<file path="config.mk">
export PLATFORM = asap7
export DESIGN_NAME = alu_issue_stage
export DESIGN_NICKNAME = d
export VERILOG_FILES = /design/src/rtl/alu_issue_stage.sv
export SDC_FILE = /design/constraint.sdc
export NUM_CORES = 2
export LEC_CHECK = 0
export ABC_CLOCK_PERIOD_IN_PS = 230
export BUFFER_PORTS_ARGS = -buffer_cell BUFx2_ASAP7_75t_R
export CAP_MARGIN = 20
export CORE_ASPECT_RATIO = 0.7
export CORE_MARGIN = 1.2
export CORE_UTILIZATION = 25
export CORNER = BC
export CTS_BUF_LIST = BUFx8_ASAP7_75t_R
export DETAILED_ROUTE_END_ITERATION = 8
export GPL_ROUTABILITY_DRIVEN = 0
export PLACE_DENSITY = 0.5
export SETUP_SLACK_MARGIN = 40.0
export SLEW_MARGIN = 20
export SYNTH_ARGS = -nofsm -noshare
export SYNTH_HDL_FRONTEND = slang
export SYNTH_SLANG_ARGS = --single-unit
</file>
<file path="constraint.sdc">
# times in ps, capacitances in fF
create_clock -name clk -period 230 [get_ports clk]
set_input_delay 0 -clock clk [delete_from_list [all_inputs] [get_ports clk]]
set_output_delay 0 -clock clk [all_outputs]
set_load 2 [all_outputs]
</file>
<file path="src/rtl/alu_issue_stage.sv">
// RV32I decode/issue stage feeding a registered ALU; owns the integer regfile.
// Optional LUI/AUIPC issue is enabled by defining ALU_ISSUE_UPPER_EN.
module alu_issue_stage #(
    parameter int XLEN      = 32,
    parameter int REG_COUNT = 32
) (
    input  logic            clk,
    input  logic            rst_n,
    input  logic            in_valid,
    output logic            in_ready,
    input  logic [31:0]     in_instr,
    input  logic [31:0]     in_pc,
    output logic            alu_i,
    output logic [XLEN-1:0] alu_op0,
    output logic [XLEN-1:0] alu_op1,
    output logic [3:0]      alu_opcode,
    input  logic [XLEN-1:0] alu_result,
    output logic            illegal,
    input  logic [4:0]      dbg_addr,
    output logic [XLEN-1:0] dbg_data
);

    localparam int AW = (REG_COUNT > 1) ? $clog2(REG_COUNT) : 1;

    localparam logic [6:0] OPC_OP    = 7'b0110011;
    localparam logic [6:0] OPC_IMM   = 7'b0010011;
    localparam logic [6:0] OPC_LUI   = 7'b0110111;
    localparam logic [6:0] OPC_AUIPC = 7'b0010111;

    logic [XLEN-1:0] r_regs [REG_COUNT];

    logic            r_s1_v;
    logic [4:0]      r_s1_rd;
    logic            r_s2_v;
    logic [4:0]      r_s2_rd;

    logic [6:0]      w_major;
    logic [2:0]      w_f3;
    logic [6:0]      w_f7;
    logic [4:0]      w_rd;
    logic [4:0]      w_rs1;
    logic [4:0]      w_rs2;
    logic            w_bad_rd;
    logic            w_bad_rs1;
    logic            w_bad_rs2;
    logic [XLEN-1:0] w_imm;
    logic [XLEN-1:0] w_uimm;
    logic [XLEN-1:0] w_rs1v;
    logic [XLEN-1:0] w_rs2v;

    logic            w_legal;
    logic [3:0]      w_opc;
    logic [XLEN-1:0] w_op0;
    logic [XLEN-1:0] w_op1;
    logic            w_use1;
    logic            w_use2;
    logic            w_stall;
    logic            w_xfer;

    assign w_major = in_instr[6:0];
    assign w_f3    = in_instr[14:12];
    assign w_f7    = in_instr[31:25];
    assign w_rd    = in_instr[11:7];
    assign w_rs1   = in_instr[19:15];
    assign w_rs2   = in_instr[24:20];

    assign w_bad_rd  = int'(w_rd)  >= REG_COUNT;
    assign w_bad_rs1 = int'(w_rs1) >= REG_COUNT;
    assign w_bad_rs2 = int'(w_rs2) >= REG_COUNT;

    assign w_imm  = XLEN'($signed(in_instr[31:20]));
    assign w_uimm = XLEN'($signed({in_instr[31:12], 12'b0}));

    // Operand read with bypass from the result the ALU is presenting now
    always_comb begin
        w_rs1v = '0;
        w_rs2v = '0;
        if (w_rs1 != 5'd0 && !w_bad_rs1) begin
            if (r_s2_v && r_s2_rd == w_rs1) w_rs1v = alu_result;
            else w_rs1v = r_regs[w_rs1[AW-1:0]];
        end
        if (w_rs2 != 5'd0 && !w_bad_rs2) begin
            if (r_s2_v && r_s2_rd == w_rs2) w_rs2v = alu_result;
            else w_rs2v = r_regs[w_rs2[AW-1:0]];
        end
    end

`ifdef ALU_ISSUE_UPPER_EN
    logic [XLEN-1:0] w_pc;
    assign w_pc = XLEN'(in_pc);
`else
    logic w_unused_pc;
    assign w_unused_pc = ^in_pc;
`endif

    // Decode major opcode into ALU op, operands and source usage
    always_comb begin
        w_legal = 1'b0;
        w_opc   = 4'd0;
        w_op0   = w_rs1v;
        w_op1   = w_rs2v;
        w_use1  = 1'b0;
        w_use2  = 1'b0;
        case (w_major)
            OPC_OP: begin
                w_use1  = 1'b1;
                w_use2  = 1'b1;
                w_opc   = {w_f3, in_instr[30]};
                w_legal = !w_bad_rd && !w_bad_rs1 && !w_bad_rs2 &&
                          (w_f7 == 7'b0000000 ||
                           (w_f7 == 7'b0100000 &&
                            (w_f3 == 3'b000 || w_f3 == 3'b101)));
            end
            OPC_IMM: begin
                w_use1  = 1'b1;
                w_op1   = w_imm;
                w_opc   = {w_f3, (w_f3 == 3'b101) ? in_instr[30] : 1'b0};
                w_legal = !w_bad_rd && !w_bad_rs1;
            end
`ifdef ALU_ISSUE_UPPER_EN
            OPC_LUI: begin
                w_op0   = '0;
                w_op1   = w_uimm;
                w_legal = !w_bad_rd;
            end
            OPC_AUIPC: begin
                w_op0   = w_pc;
                w_op1   = w_uimm;
                w_legal = !w_bad_rd;
            end
`endif
            default: w_legal = 1'b0;
        endcase
    end

    assign w_stall = w_legal && r_s1_v && r_s1_rd != 5'd0 &&
                     ((w_use1 && w_rs1 == r_s1_rd) ||
                      (w_use2 && w_rs2 == r_s1_rd));

    assign in_ready = !w_stall;
    assign w_xfer   = in_valid && in_ready;

    // Issue registers toward the ALU and the illegal pulse
    always_ff @(posedge clk or negedge rst_n) begin
        if (!rst_n) begin
            alu_i      <= 1'b0;
            alu_op0    <= '0;
            alu_op1    <= '0;
            alu_opcode <= 4'd0;
            illegal    <= 1'b0;
        end else begin
            alu_i   <= w_xfer && w_legal;
            illegal <= w_xfer && !w_legal;
            if (w_xfer && w_legal) begin
                alu_op0    <= w_op0;
                alu_op1    <= w_op1;
                alu_opcode <= w_opc;
            end
        end
    end

    // Destination tags for the two in-flight ALU stages
    always_ff @(posedge clk or negedge rst_n) begin
        if (!rst_n) begin
            r_s1_v  <= 1'b0;
            r_s1_rd <= 5'd0;
            r_s2_v  <= 1'b0;
            r_s2_rd <= 5'd0;
        end else begin
            r_s1_v  <= w_xfer && w_legal;
            r_s1_rd <= w_rd;
            r_s2_v  <= r_s1_v;
            r_s2_rd <= r_s1_rd;
        end
    end

    // Register file writeback from the ALU result stage
    always_ff @(posedge clk or negedge rst_n) begin
        if (!rst_n) begin
            for (int k = 0; k < REG_COUNT; k++) r_regs[k] <= '0;
        end else if (r_s2_v && r_s2_rd != 5'd0) begin
            r_regs[r_s2_rd[AW-1:0]] <= alu_result;
        end
    end

    assign dbg_data = (dbg_addr == 5'd0 || int'(dbg_addr) >= REG_COUNT) ?
                      '0 : r_regs[dbg_addr[AW-1:0]];

endmodule

</file>
# ---- After elaboration in Yosys (flattened, before gate mapping)
# Index checks and enable logic that the tools add are counted.
dict set report op_classes {
  eq_ne 8
  n_div 0
  n_mux 23
  n_reduce_logical 26
  shifts 0
  mul 0
  bitwise_logic 4
  addsub 0
  magnitude_cmp 5
}
# op count
set ops {}
lappend ops {{1024-bit bitwise mux} 1}
lappend ops {{32-bit binary-select mux with 5-bit select} 3}
lappend ops {{32-bit 2-to-1 mux} 13}
lappend ops {{32-bit demux with 5-bit select} 1}
lappend ops {{6-bit greater-or-equal comparator, second input constant} 4}
lappend ops {{5-bit inverter with 6-bit output} 4}
lappend ops {{5-bit == test} 4}
lappend ops {{5-bit nonzero test} 4}
lappend ops {{7-bit by 6-bit == test with 1-bit output, second input constant} 2}
lappend ops {{1-bit logical AND} 13}
lappend ops {{4-bit case mux with 2 select lines} 1}
lappend ops {{7-bit by 5-bit == test with 1-bit output, second input constant} 1}
lappend ops {{7-bit logical NOT} 1}
lappend ops {{6-bit by 1-bit less-than comparator with 1-bit output, second input constant} 1}
lappend ops {{5-bit logical NOT} 1}
lappend ops {{3-bit == test, second input constant} 1}
lappend ops {{3-bit logical NOT} 1}
lappend ops {{1-bit logical OR} 3}
lappend ops {{1-bit 2-to-1 mux} 3}
lappend ops {{1-bit logical NOT} 2}
lappend ops {{1-bit case mux with 2 select lines} 1}
lappend ops {{2-bit OR reduction} 1}
dict set report word_totals {
  reg_bits 1105
  wordCells 106
  romBits 0
  in_bits 104
  ramBits 0
  output_inout_bits 103
  n_memories 0
  latchBits 0
}

# ---- Logic depth before layout (Yosys ltp)
dict set report logic_depth {
  depth_word 11
  depth_mapped 11
  ltp_nobuf 7
}

# ---- Worst setup path before layout
# OpenSTA, ideal clock, no wires.
dict set report synth_path {
  path_kind {reg-to-reg}
  startpoint {reg r_s1_rd[1]}
  endpoint {reg alu_op0[10]}
  stages_incl_launch_ff 9
  t_required_ps 215.4
  setup_ps 14.6
  arrival_time_ps 229.5
  path_buffers 1
  setup_slack_ps -14.2
  synth_period_minus_slack_ps 244.2
  path_cell_list {DFFASRHQNx1 -> XNOR2x2 -> OR5x1 -> OA31x2 -> OA221x2 -> BUFx3 -> NOR2x1 -> OR4x1 -> OA21x2}
}
dict set report synth_between {
  elab_chain_len 7
  word_cells_on_any_way 11
  cone_classes {eq/ne: 2; reduce/logical: 9}
}
# item line_no
set synth_lines {}
lappend synth_lines {{from (decl)} 33} ;# logic [4:0] r_s1_rd;
lappend synth_lines {{from (signal assigned)} 171} ;# r_s1_rd <= w_rd;
lappend synth_lines {{5-bit == test, on equally long branches} {137, 138}}
lappend synth_lines {{1-bit logical AND, on equally long branches} {137, 138}}
lappend synth_lines {{1-bit logical OR} 137} ;# ((w_use1 && w_rs1 == r_s1_rd) ||
lappend synth_lines {{1-bit logical AND (*)} 136} ;# assign w_stall = w_legal && r_s1_v && r_s1_rd != 5'd0 &&
lappend synth_lines {{1-bit logical NOT (*)} 140} ;# assign in_ready = !w_stall;
lappend synth_lines {{1-bit logical AND (*)} 141} ;# assign w_xfer = in_valid && in_ready;
lappend synth_lines {{1-bit logical AND (*)} 154} ;# if (w_xfer && w_legal) begin
lappend synth_lines {{to (signal assigned)} 155} ;# alu_op0 <= w_op0;
lappend synth_lines {{to (decl)} 14} ;# output logic [XLEN-1:0] alu_op0,
# Every way passes the cells marked *; elsewhere a longest branch is shown, timed or not.
# A chain may end at the register's enable or synchronous reset.

# ---- Worst setup path after layout
dict set report layout_path {
  startpoint {reg r_s1_rd[3]}
  endpoint {reg alu_op0[19]}
}
# Same word-level chain as after synthesis.

==> results.yml <==
outcome:
  outcome: "finished, violations left"
  violations: "negative setup slack"
route:
  routed_wl_um: 50100
  vias: 109488
  final_antenna_net_count: 0
  wl_m3_um: 21100
  vias_per_cell: 8.70
  wl_m2_um: 19300
  drtIter0Drc: 3344
  m4_length_um: 8980
  wire_per_inst_um: 3.98
  drc: 0
  dr.pass1.iters: 5
finish:
  final_common_cell: "AO21x1"
  fillers: 21612
  drive_above_1_share_pct: 38.7
  nets: 11874
  syn2layout_area_growth_pct: 26.2
  final_util_pct: 31.8
  layout_common_cells: "AO21x1, NAND2x1, OA211x2"
  antenna_cells: 0
global_routing:
  grt_pass1_wl_um: 65300
  grt_max_degree: 78
  grt_pass1_vias: 83459
  global_route.overflow_total: 0
  track_usage_pct: 11.6
critical_path:
  path_cells: "XNOR2x1 -> OR4x1 -> OA31x2 -> OA221x2 -> BUFx6f -> BUFx6f -> BUFx12f -> NOR2x2 -> OR4x1 -> OA21x2"
  slowest_delay_ps: 58
  cpMaxStageDelayCell: "DFFASRHQNx1"
  cp_data_required_time_ps: 303
  crit_arrival_ps: 371
  cp-start-kind: "flop"
  worst-path-buf-inv: 3
  worst-setup-path-type: "flop to flop"
  critPathTopFamily: "compound AO/OA/AOI/OAI gates"
  cp_max_fo: 5
  end_kind: "flop"
pwr:
  internal_power_w: 0.00879
  p_sw_w: 0.00503
  total_power_w: 0.0138
  power_frac_clock_pct: 43.6
  pwr-share-comb_pct: 27.1
  swShare_pct: 36.4
  seqPwrFrac_pct: 29.3
  p_per_area_mw_per_mm2: 9690
  vdd_drop_max_uv: 5820
  leakage_nw: 956
sta:
  timing.fmax_ghz: 3.36
  tightest_slew_ps: 179
  rsz0062_at_grt: "true"
  hold_slack_ps: 23.7
  fin_skew_ps: 11.9
  report.final.setup_viol: 1024
  hold_viol: 0
  worst_slack_ps: -68.0
  period_minus_slack_ps: 298
  slew-limit-headroom_pct: 44.1
  setup_tns_ps: -22531
  min_period_over_period_pct: 130
  slew_violations: 0
floorplanning:
  die_x_um: 82.8
  start_util_pct: 25.2
  io_pins: 207
  core-area_mm2: 0.00449
  die_height_um: 58.7
  rows: 207
  design.die.area_mm2: 0.00486
clocking:
  cts_tree: "done"
  clkSlewWorstSetupHoldPaths_ps: 14
  clk_latency_ps: 95
  clockBufferDepth: 3
  ctsHtreeMaxLevel: 3
  cts_made_buffers: 118
  cts-root-buf: "BUFx8"
  numClockSinks: 1073
logic_synthesis:
  synth_cells: 9185
  synth_seq_cells: 1073
  ys_warn_count: 1
  netlist_area_mm2: 0.00113
  synth_seq_area_share_pct: 36.0
  synth_area_per_cell_um2: 0.123
  yosys.cell_types.count: 37
placed_design:
  hpwl_um: 34900
  io_buffers: 174
worst_hold_path:
  hold_class: "input port to flop"
run:
  drv_cap: 0
sequential cells by signal (all words and copies together), names as in the netlist:
register,count
r_regs,992
alu_op0,32
alu_op1,32
r_s1_rd,5
r_s2_rd,5
alu_opcode,4
illegal,1
r_s1_v,1
r_s2_v,1
power groups by stage:
stage	registers (W)	logic [W]	clock network (W)
2_1_floorplan	0.00412	0.00236	0
4_1_cts	0.00405	0.00366	0.00599
6_report	0.00405	0.00375	0.00602
5_1_grt	0.00405	0.00385	0.00625
3_5_place_dp	0.00416	0.00343	0
3_3_place_gp	0.00416	0.00343	0
stage by stage:
step                      setup WS [ps]  instances  area [µm²]
after floorplan                   -12.2      10257        1190
after global placement            -53.9      11255        1270
after detailed placement          -53.5      11255        1270
after CTS                         -81.8      12329        1390
after global routing              -72.3      12587        1430
final                             -68.0      12587        1430
cells in the mapped netlist, drive strengths merged:
cell type	n	share of area (%)
OA221	1	0.021
DFFASRHQN	1073	36
AND2	101	0.78
AND3	159	1.2
XNOR2	14	0.21
AOI21	15	0.15
AOI211	19	0.29
OA211	1232	13
XOR2	7	0.099
OA22	1	0.013
NAND2	1273	9.8
OAI21	28	0.29
OA31	1	0.019
NAND3	1	0.026
OR3	290	2.2
INV	760	2.9
BUF	954	6.3
AND4	59	0.53
TIEHI	1	0.0039
OR2	40	0.31
NOR2	1137	8.8
NOR3	2	0.028
AO221	127	1.6
OA33	76	0.98
AO21	1416	11
OR5	18	0.19
OR4	72	0.65
OA21	301	2.7
AOI22	6	0.077
AND5	1	0.010
repair_timing:
action | 4_1_cts | 5_1_grt
endpoints found under the setup margin | 1152 | 1136
hold buffers | 417 | 0
cloned | 31 | 24
setup buffers | 416 | 234
gates resized for setup | 384 | 285
pin swaps | 100 | 124
endpoints found under the hold margin | 2140 | 0
tightest hold or removal path, delay by kind of cell:
family | cells | cell delay [ps]
buf+inv | 2 | 25
compound gates | 1 | 19
simple gates | 3 | 65
xor+xnor | 1 | 6
routing by layer:
| metal | GRT usage, % | part of all wire [%] |
|---|---|---|
| M7 | 0 | 0 |
| M6 | 0 | 0.054 |
| M5 | 1.13 | 1.4 |
| M4 | 6.25 | 18 |
| M3 | 20.3 | 42 |
| M2 | 29.4 | 38 |
layout make-up:
| type | count | area [µm²] | area share, % |
|---|---|---|---|
| inverter | 760 | 34.1 | 2.39 |
| clock buffer | 159 | 27.8 | 1.95 |
| timing repair buffer | 2347 | 253 | 17.8 |
| sequential | 1073 | 407 | 28.5 |
| tie | 1073 | 46.9 | 3.29 |
| clock inverter | 51 | 3.06 | 0.215 |
| tap | 727 | 21.2 | 1.49 |
| multi-input combinational | 6397 | 633 | 44.4 |
logic make-up (layout without fill, tap and decap cells):
family,after synthesis,count (layout),share of synthesized area (%)
compound gates,3223,3223,29.9
other cells,1,1073,0.00387
flops,1073,1073,36.0
xor+xnor,21,21,0.306
simple gates,3153,3153,24.6
buf+inv,1714,3317,9.20
final timing paths:
| path | start | end | slack (ps) | cells after the start |
|---|---|---|---|---|
| max | r_s1_rd[3] | alu_op0[19] | -68 | 10 |
| min | in_instr[18] | r_s1_v | 24 | 7 |
| max reg2reg | r_s1_rd[3] | alu_op0[19] | -68 | 10 |
| min reg2reg | alu_op1[8] | alu_op1[8] | 40 | 1 |
| max in group asynchronous | rst_n | r_regs[229] | 65 | 12 |
| min in group asynchronous | rst_n | r_regs[4] | 26 | 8 |
No activity file was read; power rests on OpenSTA's default activity.
